**src/rtl/edge_gen_pkg.sv**
```systemverilog
// Shared types, constants and helpers for the four-channel edge/pulse generator.
package edge_gen_pkg;

    // Number of independent generator channels in the top level.
    localparam int NUM_CH = 4;

    // Per-channel phase: idle, driving the high phase, or holding the low gap.
    typedef enum logic [1:0] {
        IDLE = 2'd0,
        HIGH = 2'd1,
        GAP  = 2'd2
    } chan_state_t;

    // A programmed length of zero behaves exactly like a length of one, so a
    // phase always lasts at least one cycle and the down-counter reload
    // (length - 1) can never underflow.
    function automatic logic [31:0] clamp_len(input logic [31:0] len);
        return (len == 32'd0) ? 32'd1 : len;
    endfunction

endpackage

```
**src/rtl/edge_gen_chan.sv**
```systemverilog
// One generator channel: turns a one-cycle trigger into a high phase followed
// by a guaranteed low gap, with a single-deep request queue and a sticky
// overrun flag for triggers that could not be queued.
module edge_gen_chan
    import edge_gen_pkg::*;
#(
    parameter int CW = 4
) (
    input  logic          clk,
    input  logic          rst,
    input  logic          trig,
    input  logic [CW-1:0] high_len,
    input  logic [CW-1:0] gap_len,
    input  logic          clr_ovr,
    output logic          level,
    output logic          busy,
    output logic          overrun
);

    chan_state_t   state_q;
    chan_state_t   state_d;
    logic [CW-1:0] cnt_q;
    logic [CW-1:0] cnt_d;
    logic          pending_q;
    logic          pending_d;
    logic          overrun_q;
    logic          overrun_d;

    logic [CW-1:0] high_reload;
    logic [CW-1:0] gap_reload;
    logic          cnt_zero;
    logic          final_gap;
    logic          restart;
    logic          queue_req;
    logic          drop_req;

    // The counter holds "cycles remaining after this one", so each phase
    // reloads with its clamped length minus one.
    assign high_reload = CW'(clamp_len(32'(high_len)) - 32'd1);
    assign gap_reload  = CW'(clamp_len(32'(gap_len)) - 32'd1);

    assign cnt_zero  = (cnt_q == '0);
    assign final_gap = (state_q == GAP) && cnt_zero;

    // The last gap cycle restarts the pulse if anything is waiting or a fresh
    // trigger arrives right now; a trigger here is taken directly and never
    // touches the pending slot.
    assign restart = final_gap && (pending_q || trig);

    // A trigger during the high phase or an earlier gap cycle must wait; it
    // goes into the pending slot, or is dropped if the slot is already full.
    assign queue_req = trig && ((state_q == HIGH) || ((state_q == GAP) && !cnt_zero));
    assign drop_req  = queue_req && pending_q;

    // State register: all channel flops, cleared asynchronously by reset.
    always_ff @(posedge clk or negedge rst) begin
        if (!rst) begin
            state_q   <= IDLE;
            cnt_q     <= '0;
            pending_q <= 1'b0;
            overrun_q <= 1'b0;
        end else begin
            state_q   <= state_d;
            cnt_q     <= cnt_d;
            pending_q <= pending_d;
            overrun_q <= overrun_d;
        end
    end

    // Next-state logic: walk IDLE -> HIGH -> GAP and either restart or idle.
    always_comb begin
        state_d = state_q;
        case (state_q)
            IDLE: begin
                if (trig) begin
                    state_d = HIGH;
                end
            end
            HIGH: begin
                if (cnt_zero) begin
                    state_d = GAP;
                end
            end
            GAP: begin
                if (cnt_zero) begin
                    state_d = restart ? HIGH : IDLE;
                end
            end
            default: begin
                state_d = IDLE;
            end
        endcase
    end

    // Phase counter: load the sampled length on every phase entry, otherwise
    // count down towards zero.
    always_comb begin
        cnt_d = cnt_q;
        case (state_q)
            IDLE: begin
                if (trig) begin
                    cnt_d = high_reload;
                end
            end
            HIGH: begin
                cnt_d = cnt_zero ? gap_reload : (cnt_q - CW'(1));
            end
            GAP: begin
                if (!cnt_zero) begin
                    cnt_d = cnt_q - CW'(1);
                end else if (restart) begin
                    cnt_d = high_reload;
                end
            end
            default: begin
                cnt_d = '0;
            end
        endcase
    end

    // Request bookkeeping: the pending slot is consumed by a restart and
    // filled by a busy-time trigger; a set overrun beats a same-cycle clear.
    always_comb begin
        pending_d = pending_q;
        if (restart) begin
            pending_d = 1'b0;
        end else if (queue_req && !pending_q) begin
            pending_d = 1'b1;
        end

        overrun_d = overrun_q;
        if (drop_req) begin
            overrun_d = 1'b1;
        end else if (clr_ovr) begin
            overrun_d = 1'b0;
        end
    end

    // Output decode straight from the registered state.
    always_comb begin
        level   = (state_q == HIGH);
        busy    = (state_q != IDLE) || pending_q;
        overrun = overrun_q;
    end

endmodule

```
**src/rtl/edge_gen_4bit.sv**
```systemverilog
// Four-channel registered edge/pulse generator. Each channel runs on its own;
// the length inputs and the overrun clear are shared by all of them.
module edge_gen_4bit
    import edge_gen_pkg::*;
#(
    parameter int CW = 4
) (
    input  logic              clk,
    input  logic              rst,
    input  logic [NUM_CH-1:0] trig,
    input  logic [CW-1:0]     high_len,
    input  logic [CW-1:0]     gap_len,
    input  logic              clr_ovr,
    output logic [NUM_CH-1:0] level,
    output logic [NUM_CH-1:0] busy,
    output logic [NUM_CH-1:0] overrun
);

    // One independent generator per trigger bit.
    for (genvar i = 0; i < NUM_CH; i++) begin : g_chan
        edge_gen_chan #(
            .CW(CW)
        ) u_chan (
            .clk     (clk),
            .rst     (rst),
            .trig    (trig[i]),
            .high_len(high_len),
            .gap_len (gap_len),
            .clr_ovr (clr_ovr),
            .level   (level[i]),
            .busy    (busy[i]),
            .overrun (overrun[i])
        );
    end

endmodule

```
**config.mk**
```make
export PLATFORM = asap7
export DESIGN_NAME = edge_gen_4bit
export DESIGN_NICKNAME = d
export VERILOG_FILES = /design/src/rtl/edge_gen_pkg.sv /design/src/rtl/edge_gen_chan.sv /design/src/rtl/edge_gen_4bit.sv
export SDC_FILE = /design/constraint.sdc
export NUM_CORES = 1
export LEC_CHECK = 0
export ABC_CLOCK_PERIOD_IN_PS = 190
export BUFFER_PORTS_ARGS = -buffer_cell BUFx2_ASAP7_75t_R
export CAP_MARGIN = 5
export CORE_AREA = 1 1 8.9 9.9
export CORNER = BC
export DETAILED_ROUTE_END_ITERATION = 7
export DIE_AREA = 0 0 9.9 10.9
export PLACE_DENSITY = 0.76
export SYNTH_ARGS = -nofsm -noshare
export SYNTH_HDL_FRONTEND = slang
export SYNTH_SLANG_ARGS = --single-unit
```
**constraint.sdc**
```tcl
# times in ps, capacitances in fF
create_clock -name clk -period 190 [get_ports clk]
set_input_delay 28.5 -clock clk [delete_from_list [all_inputs] [get_ports clk]]
set_output_delay 28.5 -clock clk [all_outputs]
set_load 2 [all_outputs]
```
# --- Word level (Yosys, flattened, before mapping) ---
# Cells that the tools add are included.
totals:
  wordCells: 175
  register_bits: 32
  in_bits: 15
  output_inout_bits: 12
classes:
  n_eq_ne: 24
  n_reduce_logical: 74
  mux: 55
  add_sub_neg: 6
op_table:
  columns: ["cell", "count"]
  rows:
  - ["4-bit 2-to-1 mux", 18]
  - ["4-bit case mux with 3 select lines", 4]
  - ["1-bit logical AND", 24]
  - ["4-bit logical NOT", 6]
  - ["2-bit 2-to-1 mux", 12]
  - ["2-bit case mux with 3 select lines", 4]
  - ["2-bit nonzero test", 12]
  - ["4-bit by 1-bit subtractor with 4-bit output, second input constant", 6]
  - ["1-bit 2-to-1 mux", 17]
  - ["2-bit inequality test, second input constant", 8]
  - ["1-bit logical OR", 12]
  - ["3-bit inequality test, second input constant", 4]
  - ["3-bit AND reduction", 4]
  - ["2-bit by 1-bit == test with 1-bit output, second input constant", 4]
  - ["2-bit == test, second input constant", 4]
  - ["1-bit logical NOT", 8]
  - ["2-bit logical NOT", 4]
  - ["2-bit by 1-bit inequality test with 1-bit output, second input constant", 4]
  - ["2-bit AND reduction", 4]

# --- Depth between registers and ports, before layout ---
# Gate-level depths: netlist of the first run.
depth:
  ltp_word: 8
  ltp_mapped: 8
  depth_no_buf: 6

# --- By module ---
# From an unflattened synthesis of the first run, not the netlist that was laid out.
hier_totals:
  hier_cells: 340
  area_unflattened_um2: 43.157
by_module_without_submodules:
  columns: ["mod", "cells_each", "n_inst", "area_each_um2"]
  rows:
  - ["edge_gen_chan", 85, 4, 10.789]

# --- Worst setup path before layout of the first run ---
# OpenSTA, ideal clock, no wires.
synth_timing:
  path_type: "register to register"
  start: "reg g_chan[3].u_chan.cnt_q[0]"
  end: "reg g_chan[3].u_chan.cnt_q[0]"
  arrival_time_ps: 174.6
  n_path_buf: 1
  slack_ps: 0.7
  period_less_slack_ps: 189.3
  path_stages_with_launch: 8
  t_required_ps: 175.3
  cell_sequence: "DFFASRHQNx1 > AND4x1 > BUFx6f > AOI21x1 > OR3x2 > INVx1 > OR4x1 > OA21x2"
synth_between:
  elab_chain_len: 5
synth_lines:
  columns: ["element", "line", "source"]
  rows:
  - ["from (decl)", "edge_gen_chan.sv:22", "logic [CW-1:0] cnt_q;"]
  - ["from (signal assigned)", "edge_gen_chan.sv:64", "cnt_q <= cnt_d;"]
  - ["branches (longest 5 deep; another with 4-bit by 1-bit subtractor with 4-bit output)", null, null]
# Several ways; the timed one is not identified.
# A chain may end at the register's enable or synchronous reset.

# --- Final worst setup path of the first run ---
layout_timing:
  start: "reg g_chan[3].u_chan.cnt_q[3]"
  end: "reg g_chan[3].u_chan.cnt_q[0]"
layout_between:
  elab_chain_len: 5
layout_lines:
  columns: ["element", "line", "source"]
  rows:
  - ["4-bit logical NOT *", "edge_gen_chan.sv:42", "assign cnt_zero = (cnt_q == '0);"]
  - ["1-bit logical AND", "edge_gen_chan.sv:43", "assign final_gap = (state_q == GAP) && cnt_zero;"]
  - ["1-bit logical AND", "edge_gen_chan.sv:48", "assign restart = final_gap && (pending_q || trig);"]
  - ["3-bit inequality test (no line)", null, null]
  - ["2-bit AND reduction (no line)", null, null]
# Mark *: on every way between the ends. The rest lies on a longest branch, timed or not.

==> results.sh, run 1 <==
export IMPL_p_per_area_nw_per_um2=48930
export IMPL_placementRows=32
export IMPL_wl_per_cell_um=1.645
export IMPL_max_vdd_ir_drop_mv=8.619
export IMPL_vias=2866
export IMPL_clk_latency_ps=38
export IMPL_period_minus_slack_ps=185.0
export IMPL_cts_buffers=5
export IMPL_leakagePower_nw=23.10
export IMPL_yosysUniqueCellTypes=35
export IMPL_worstSetupStartpoint="g_chan[3].u_chan.cnt_q[3]$_DFFE_PN0P_"
export IMPL_ys_seq_elements=32
export IMPL_fin_setup_tns_ps=0
export IMPL_grt_pass1_wl_um=1161
export IMPL_synth_avg_cell_area_um2=0.1252
export IMPL_status="completed"
export IMPL_htree_levels=2
export IMPL_cts_tree="done"
export IMPL_ios=27
export IMPL_crit_type="flop to flop"
export IMPL_drv_slew=0
export IMPL_worstPathMaxFanout=7
export IMPL_hold_violations=0
export IMPL_timing_final_crit_share=0.9738
export IMPL_route_detailed_drc=0
export IMPL_worstPathRequired_ps=217
export IMPL_wirelength_um=699
export IMPL_cts_buffer_depth=2
export IMPL_grt_pass1_vias=2631
export IMPL_startpoint_type="flop"
export IMPL_die_area_um2=107.9
export IMPL_worstMarginPinSlew_ps=108.0
export IMPL_track_usage=0.08034
export IMPL_reg2regPathDepth=6
export IMPL_hold_ws_ps=4.498
export IMPL_final_common_cell="AO21x1"
export IMPL_drive_above_1_share=0.3601
export IMPL_path_clk_slew_ps=25
export IMPL_portBuffers=26
export IMPL_crit_arrival_ps=212
export IMPL_min_path_cells=2
export IMPL_r2r_start="g_chan[3].u_chan.cnt_q[3]$_DFFE_PN0P_"
export IMPL_max_freq_ghz=5.405
export IMPL_cp_end_kind="flop"
export IMPL_dieWidth_um=9.900
export IMPL_setup_viol=0
export IMPL_die_height_um=10.90
export IMPL_wl_m3_um=357
export IMPL_slew_headroom=0.6625
export IMPL_postSynthCellCount=284
export IMPL_mostFrequentLayoutCells="AO21x1 (41), BUFx3 (37), INVx1 (33)"
export IMPL_wl_m2_um=253
export IMPL_ys_warn_count=1
export IMPL_core_area_um2=67.65
export IMPL_rsz0062_at_grt="false"
export IMPL_area_growth_syn_to_layout_pct=19.61
export IMPL_drt_iter0_markers=70
export IMPL_synth_seq_area_share=0.3413
export IMPL_clock_sinks=32
export IMPL_nets=375
export IMPL_first_pass_iters=3
export IMPL_fillerInstances=396
export IMPL_hp_start="trig[0]"
export IMPL_synthesis_area_um2=35.55
export IMPL_post_dp_hpwl_um=539.8
export IMPL_initial_utilization=0.5254
export IMPL_diodes=0
export IMPL_place_congestion=0.5592
export IMPL_cts_root_buf="BUFx2"
export IMPL_grt_overflow=0
export IMPL_vias_per_cell=6.744
export IMPL_hold_class="input port to flop"
export IMPL_grt_max_degree=33
export IMPL_max_cap_violations=0
export IMPL_dr_wl_m4_um=74
export IMPL_antenna_left=0
export IMPL_fin_skew_ps=3.425
==> flip-flops by register name (all words and copies together) (netlist names) <==
name / count
g_chan.u_chan.state_q: 8
g_chan.u_chan.cnt_q: 16
g_chan.u_chan.pending_q: 4
g_chan.u_chan.overrun: 4
==> cells by family after synthesis <==
group | after synthesis | synth area share
AO/OA/AOI/OAI | 113 | 0.3433
XOR/XNOR | 5 | 0.02256
buffers and inverters | 60 | 0.1042
flip-flops | 32 | 0.3413
other | 1 | 0.001231
AND/OR/NAND/NOR | 73 | 0.1874
==> report_power, final <==
| part | internal [W] | leakage (nW) | switching, W |
|---|---|---|---|
| Sequential | 0.000414 | 3.74 | 0.0000746 |
| Clock | 0.0000803 | 0.538 | 0.0000928 |
| Combinational | 0.000743 | 18.8 | 0.000675 |
==> critical path, cell delays in order (launching register included) <==
cell and delay [ps]:
DFFASRHQNx1 47, AND4x1 42, AOI21x1 11, OR3x2 32
INVx1 13, OR4x1 13, OA21x2 15
==> area by class of cell <==
cell class	count	area (µm²)	area share
multi-input cells	191	19.68	0.4630
clock inverters	1	0.07290	0.001715
repair buffers	63	5.132	0.1207
well taps	64	1.866	0.04390
tie cells	32	1.400	0.03292
clock buffers	7	0.6707	0.01578
flip-flops and latches	32	12.13	0.2853
inverters	35	1.560	0.03669
==> synth_stat cells <==
| cell | n | area share |
|---|---|---|
| OR3x2 | 1 | 0.0029 |
| OR2x2 | 2 | 0.0049 |
| AO222x2 | 2 | 0.0098 |
| OR3x1 | 5 | 0.012 |
| NOR3x1 | 1 | 0.0045 |
| BUFx6f | 3 | 0.012 |
| XOR2x2 | 1 | 0.0045 |
| AND4x1 | 3 | 0.0086 |
| TIEHIx1 | 1 | 0.0012 |
| AO22x1 | 2 | 0.0074 |
| OA211x2 | 3 | 0.0098 |
| OA21x2 | 27 | 0.078 |
| NAND2x1 | 13 | 0.032 |
| INVx2 | 1 | 0.0016 |
| BUFx2 | 18 | 0.037 |
| INVx1 | 34 | 0.042 |
| NAND3x1 | 1 | 0.0045 |
| NOR2x1 | 14 | 0.034 |
| AOI22x1 | 5 | 0.021 |
| AND2x2 | 14 | 0.034 |
| BUFx3 | 2 | 0.0049 |
| XNOR2x2 | 4 | 0.018 |
| AOI21x1 | 9 | 0.030 |
| AND2x4 | 1 | 0.0041 |
| OA222x2 | 1 | 0.0049 |
| OAI21x1 | 1 | 0.0033 |
| OR4x1 | 1 | 0.0029 |
| AOI221x1 | 1 | 0.0057 |
| AO32x1 | 16 | 0.053 |
| AOI211x1 | 1 | 0.0049 |
| AND3x1 | 17 | 0.042 |
| AO21x1 | 41 | 0.10 |
| DFFASRHQNx1 | 32 | 0.34 |
| OAI22x1 | 4 | 0.016 |
| BUFx4f | 2 | 0.0066 |
==> through the flow <==
step | total power [W] | area [µm²] | std cells | utilization | setup WS (ps)
after floorplan | 0.001673 | 36.90 | 315 | - | 0.7329
after global placement | 0.001860 | 41.04 | 409 | 0.6067 | 8.316
after detailed placement | 0.001872 | 41.04 | 409 | 0.6067 | 4.813
after CTS | 0.002059 | 42.06 | 420 | 0.6218 | 0.7402
after global routing | 0.002154 | 42.52 | 425 | 0.6284 | 1.001
final | 0.002080 | 42.52 | 425 | 0.6284 | 4.980
==> routing by layer <==
layer,global-route usage,part of all wire
M7,0,0
M6,0,0
M5,0.01801,0.019
M4,0.02149,0.11
M3,0.1644,0.51
M2,0.1868,0.36
==> path summary, 6_finish.rpt <==
path / to / slack, ps
min in group asynchronous: g_chan[1].u_chan.pending_q$_DFFE_PN0P_ / 5
worst min register to register: g_chan[3].u_chan.cnt_q[3]$_DFFE_PN0P_ / 38
worst min-delay path: g_chan[0].u_chan.overrun$_DFFE_PN0P_ / 4
worst max-delay path: g_chan[3].u_chan.cnt_q[0]$_DFFE_PN0P_ / 5
max in group asynchronous: g_chan[3].u_chan.state_q[0]$_DFFE_PN0P_ / 162
worst max register to register: g_chan[3].u_chan.cnt_q[0]$_DFFE_PN0P_ / 5
==> what timing repair did <==
action,CTS,global route
gates resized for setup,1,1
setup buffers,3,5
endpoints found under the setup margin,3,7
endpoints found under the hold margin,0,0
hold buffers,0,0
Note: power is estimated with default switching activity, not from simulation.
==> run 2: changes to the inputs <==
CORE_AREA = 1 1 8.8 9.8   (was 1 1 8.9 9.9)
CTS_BUF_LIST = BUFx8_ASAP7_75t_R   (was default)
DIE_AREA = 0 0 9.8 10.8   (was 0 0 9.9 10.9)
PLACE_DENSITY = 0.78   (was 0.76)
==> results.sh, run 2 (synthesis results as in run 1) <==
export IMPL_crit_type="flop to output port"
export IMPL_hold_violations=0
export IMPL_seqPwrFrac=0.246
export IMPL_cts_tree="done"
export IMPL_seqCellArea_um2=12.13
export IMPL_crit_arrival_ps=155
export IMPL_top_regs="g_chan.u_chan.cnt_q: 16 flops, g_chan.u_chan.state_q: 8 flops"
export IMPL_cts_root_buf="BUFx8"
export IMPL_antenna_left=0
export IMPL_fin_skew_ps=1.951
export IMPL_clock_sinks=32
export IMPL_grt_max_degree=33
export IMPL_place_congestion=0.5768
export IMPL_grt_overflow=0
export IMPL_die_height_um=10.80
export IMPL_max_vdd_ir_drop_mv=9.037
export IMPL_wl_per_cell_um=1.691
export IMPL_max_freq_ghz=5.441
export IMPL_top_register="g_chan.u_chan.cnt_q"
export IMPL_worstMarginPinSlew_ps=104.8
export IMPL_r2r_end="g_chan[3].u_chan.cnt_q[0]$_DFFE_PN0P_"
export IMPL_period_minus_slack_ps=183.8
export IMPL_placementRows=32
export IMPL_switching_share=0.3970
export IMPL_area_growth_syn_to_layout_pct=18.21
export IMPL_path_buf_inv=1
export IMPL_wirelength_um=700
export IMPL_combPwrFrac=0.641
export IMPL_die_area_um2=105.8
export IMPL_grt_pass1_vias=2533
export IMPL_vias_per_cell=6.754
export IMPL_cp_end_kind="output port"
export IMPL_setup_viol=0
export IMPL_htree_levels=2
export IMPL_drv_slew=0
export IMPL_hold_ws_ps=10.13
export IMPL_worstPathRequired_ps=162
export IMPL_grt_pass1_wl_um=1140
export IMPL_cts_buffer_depth=2
export IMPL_nets=364
export IMPL_drive_above_1_share=0.3371
export IMPL_clk_latency_ps=36
export IMPL_diodes=0
export IMPL_mostFrequentLayoutCells="AO21x1 (41), INVx1 (34), DFFASRHQNx1 (32), TIEHIx1 (32), OA21x2 (27)"
export IMPL_reg2regPathDepth=6
export IMPL_ios=27
export IMPL_status="completed"
export IMPL_r2r_setup_slack_ps=7
export IMPL_intPower_w=0.001272
export IMPL_fillerInstances=390
export IMPL_cts_buffers=5
export IMPL_core_area_um2=66.72
export IMPL_cp_slowest_cell="DFFASRHQNx1"
export IMPL_timing_final_crit_share=0.9674
export IMPL_multiInputGateArea_um2=19.68
export IMPL_largest_reg_flops=16
export IMPL_drt_iter0_markers=50
export IMPL_leakagePower_nw=22.51
export IMPL_max_cap_violations=0
export IMPL_r2r_start="g_chan[3].u_chan.cnt_q[3]$_DFFE_PN0P_"
export IMPL_portBuffers=26
export IMPL_p_switching_w=0.0008374
export IMPL_hold_class="input port to async pin"
export IMPL_path_clk_slew_ps=12
export IMPL_critical_path_top_delay_family="flip-flops"
export IMPL_path_cells="AND2x2 > BUFx2"
export IMPL_slowest_delay_ps=66
export IMPL_dieWidth_um=9.800
export IMPL_initial_utilization=0.5328
export IMPL_first_pass_iters=3
export IMPL_post_dp_hpwl_um=531.3
export IMPL_postCtsSetupBuffers=0
export IMPL_vias=2796
export IMPL_rsz0062_at_grt="false"
export IMPL_worstPathMaxFanout=10
export IMPL_slew_headroom=0.6726
export IMPL_pwr_share_clk=0.113
export IMPL_track_usage=0.08225
export IMPL_route_detailed_drc=0
export IMPL_p_per_area_nw_per_um2=50200
export IMPL_fin_setup_tns_ps=0
export IMPL_final_common_cell="AO21x1"
export IMPL_startpoint_type="flop"
[run 2: how the worst max path moves through the flow]
stage	start	endpoint	slack, ps	cells past startpoint
global placement	g_chan[2].u_chan.cnt_q[1]$_DFFE_PN0P_	g_chan[2].u_chan.cnt_q[1]$_DFFE_PN0P_	8	6
CTS	g_chan[2].u_chan.cnt_q[1]$_DFFE_PN0P_	g_chan[2].u_chan.cnt_q[2]$_DFFE_PN0P_	3	6
floorplan	g_chan[3].u_chan.cnt_q[0]$_DFFE_PN0P_	g_chan[3].u_chan.cnt_q[0]$_DFFE_PN0P_	0.7	7
finish	g_chan[0].u_chan.state_q[1]$_DFFE_PN0P_	level[0]	6	2
global route	g_chan[3].u_chan.cnt_q[3]$_DFFE_PN0P_	g_chan[3].u_chan.cnt_q[0]$_DFFE_PN0P_	2	6
detailed placement	g_chan[2].u_chan.cnt_q[1]$_DFFE_PN0P_	g_chan[2].u_chan.cnt_q[1]$_DFFE_PN0P_	6	6
[run 2: layer usage]
| layer | GRT usage | up-vias | wire [µm] |
|---|---|---|---|
| M1 | - | 1092 | - |
| M2 | 0.1840 | 1533 | 253 |
| M3 | 0.1718 | 155 | 356 |
| M4 | 0.02541 | 16 | 74 |
| M5 | 0.01812 | 0 | 16 |
| M6 | 0 | 0 | 0 |
| M7 | 0 | - | 0 |
[run 2: metrics by stage]
stage	setup WS (ps)	instance area, µm²	utilization	power, W	cells
after floorplan	0.7329	36.90	-	0.001673	315
after global placement	8.045	40.84	0.6121	0.001850	406
after detailed placement	5.610	40.84	0.6121	0.001863	406
after CTS	2.945	42.01	0.6296	0.002106	414
after global routing	2.154	42.02	0.6298	0.002177	414
final	6.197	42.02	0.6298	0.002109	414
[run 2: worst reg2reg max path, stage delays in order (launching register included)]
cell and delay [ps]:
DFFASRHQNx1 44, AND4x1 42, AOI21x1 11, OR3x2 32, INVx1 13, OR4x1 13
OA21x2 15
[run 2: timing repair]
| action | 4_1_cts | 5_1_grt |
|---|---|---|
| setup endpoints to repair | 0 | 3 |
| hold buffers | 0 | 0 |
| gates resized for setup | 0 | 1 |
[run 2: area by class of cell]
class,instances,area share
multi-input cells,191,0.4684
flip-flops and latches,32,0.2887
repair buffers,52,0.1006
well taps,64,0.04441
inverters,35,0.03678
tie cells,32,0.03331
clock buffers,6,0.02498
clock inverters,2,0.002776
[run 2: power by group through the flow]
stage	Clock, W	Sequential, W	Combinational (W)
2_1_floorplan	0	0.000520	0.00115
3_3_place_gp	0	0.000522	0.00133
3_5_place_dp	0	0.000524	0.00134
4_1_cts	0.000241	0.000519	0.00135
5_1_grt	0.000247	0.000527	0.00140
6_report	0.000239	0.000519	0.00135
==> run 3: changes to the inputs <==
CORE_AREA = 1 1 12.5 13.9   (was 1 1 8.8 9.8)
DIE_AREA = 0 0 13.5 14.9   (was 0 0 9.8 10.8)
PLACE_DENSITY = default   (was 0.78)
==> results.sh, run 3 (synthesis results as in run 1) <==
export IMPL_die_area_um2=201.2
export IMPL_grt_overflow=0
export IMPL_die_height_um=14.90
export IMPL_status="completed"
export IMPL_cts_root_buf="BUFx8"
export IMPL_core_area_um2=145.3
export IMPL_leakagePower_nw=23.29
export IMPL_drv_slew=0
export IMPL_top_layer_used="M5"
export IMPL_worstPathRequired_ps=211
export IMPL_period_minus_slack_ps=184.7
export IMPL_grt_max_degree=33
export IMPL_cts_buffer_depth=2
export IMPL_top_regs="g_chan.u_chan.cnt_q: 16 flops, g_chan.u_chan.state_q: 8 flops"
export IMPL_cts_hold_buf=0
export IMPL_cp_slowest_cell="DFFASRHQNx1"
export IMPL_final_common_cell="AO21x1"
export IMPL_cts_tree="done"
export IMPL_dr_wl_m4_um=59
export IMPL_p_per_area_nw_per_um2=48930
export IMPL_power_w=0.002133
export IMPL_fin_skew_ps=1.822
export IMPL_hold_ws_ps=10.08
export IMPL_hold_violations=0
export IMPL_drt_iter0_markers=73
export IMPL_placed_area_um2=42.27
export IMPL_ios=27
export IMPL_path_clk_slew_ps=11
export IMPL_vias_per_cell=6.317
export IMPL_htree_levels=2
export IMPL_top_register="g_chan.u_chan.cnt_q"
export IMPL_critical_path_top_delay_family="simple AND/OR/NAND/NOR gates"
export IMPL_clk_latency_ps=36
export IMPL_grt_pass1_vias=2693
export IMPL_dieWidth_um=13.50
export IMPL_slew_headroom=0.6504
export IMPL_crit_arrival_ps=206
export IMPL_wl_m2_um=329
export IMPL_seqCellArea_um2=12.13
export IMPL_initial_utilization=0.2447
export IMPL_path_buf_inv=0
export IMPL_clock_sinks=32
export IMPL_max_freq_ghz=5.415
export IMPL_fillerInstances=683
export IMPL_r2r_setup_slack_ps=5
export IMPL_post_dp_hpwl_um=596
export IMPL_crit_type="flop to flop"
export IMPL_drive_above_1_share=0.3500
export IMPL_placementRows=47
export IMPL_route_detailed_drc=0
export IMPL_max_cap_violations=0
export IMPL_grt_pass1_wl_um=1249
export IMPL_place_congestion=0.5529
export IMPL_wirelength_um=787
export IMPL_track_usage=0.04726
export IMPL_fin_setup_tns_ps=0
export IMPL_multiInputGateArea_um2=19.67
export IMPL_diodes=0
export IMPL_timing_final_crit_share=0.9719
export IMPL_portBuffers=26
export IMPL_worstMarginPinSlew_ps=111.9
export IMPL_worstPathMaxFanout=8
export IMPL_area_growth_syn_to_layout_pct=22.64
export IMPL_vias=2868
export IMPL_first_pass_iters=2
export IMPL_antenna_left=0
export IMPL_startpoint_type="flop"
export IMPL_max_vdd_ir_drop_mv=7.315
export IMPL_wl_per_cell_um=1.733
export IMPL_wl_m3_um=388
export IMPL_setup_viol=0
export IMPL_cp_end_kind="flop"
export IMPL_slowest_delay_ps=43
export IMPL_cts_buffers=5
export IMPL_nets=375
export IMPL_largest_reg_flops=16
export IMPL_fin_util=0.3001
export IMPL_finalInstanceArea_um2=43.59
export IMPL_mostFrequentLayoutCells="AO21x1 (41), BUFx3 (37), INVx1 (35), DFFASRHQNx1 (32), TIEHIx1 (32)"
export IMPL_path_cells="AND2x2 > AND3x1 > AOI21x1 > OR3x1 > OA21x2 > OAI22x1"
export IMPL_rsz0062_at_grt="false"
export IMPL_hold_class="input port to async pin"
-- run 3: path summary, 6_finish.rpt --
check,startpoint,end,cells past startpoint
hold / removal,rst,g_chan[3].u_chan.overrun$_DFFE_PN0P_,1
setup reg to reg,g_chan[2].u_chan.cnt_q[1]$_DFFE_PN0P_,g_chan[2].u_chan.cnt_q[2]$_DFFE_PN0P_,6
hold reg to reg,g_chan[3].u_chan.cnt_q[3]$_DFFE_PN0P_,g_chan[3].u_chan.cnt_q[3]$_DFFE_PN0P_,1
max in group asynchronous,rst,g_chan[0].u_chan.pending_q$_DFFE_PN0P_,1
min in group clk,trig[3],g_chan[3].u_chan.overrun$_DFFE_PN0P_,2
setup / recovery,g_chan[2].u_chan.cnt_q[1]$_DFFE_PN0P_,g_chan[2].u_chan.cnt_q[2]$_DFFE_PN0P_,6
-- run 3: metrics by stage --
step	setup slack, ps	std cells
3_5_place_dp	8.364	443
2_1_floorplan	0.7329	315
4_1_cts	1.649	450
6_report	5.336	454
3_3_place_gp	11.09	443
5_1_grt	0.1555	454
-- run 3: repair_timing --
action | in CTS | in global routing
gates resized for setup | 0 | 0
setup buffers | 0 | 4
setup endpoints to repair | 0 | 2
-- run 3: layout make-up --
cell class | instances | area share
Sequential cell | 32 | 0.2783
Tap cell | 94 | 0.06288
Multi-Input combinational cell | 191 | 0.4512
Clock inverter | 2 | 0.002341
Clock buffer | 5 | 0.02007
Timing Repair Buffer | 63 | 0.1177
Tie cell | 32 | 0.03211
Inverter | 35 | 0.03545
-- run 3: layer usage --
layer,vias to the layer above,GRT usage
M3,125,0.09410
M6,0,0
M4,13,0.01446
M1,1113,-
M7,-,0
M5,0,0.007511
M2,1617,0.1133
-- run 3: power by group --
group | total [W] | switching (W) | internal, W | leakage [nW]
clock network | 0.000219 | 0.0000968 | 0.000122 | 0.810
logic | 0.00141 | 0.000668 | 0.000743 | 18.7
registers | 0.000504 | 0.0000868 | 0.000417 | 3.74
total | 0.00213 | 0.000851 | 0.00128 | 23.3
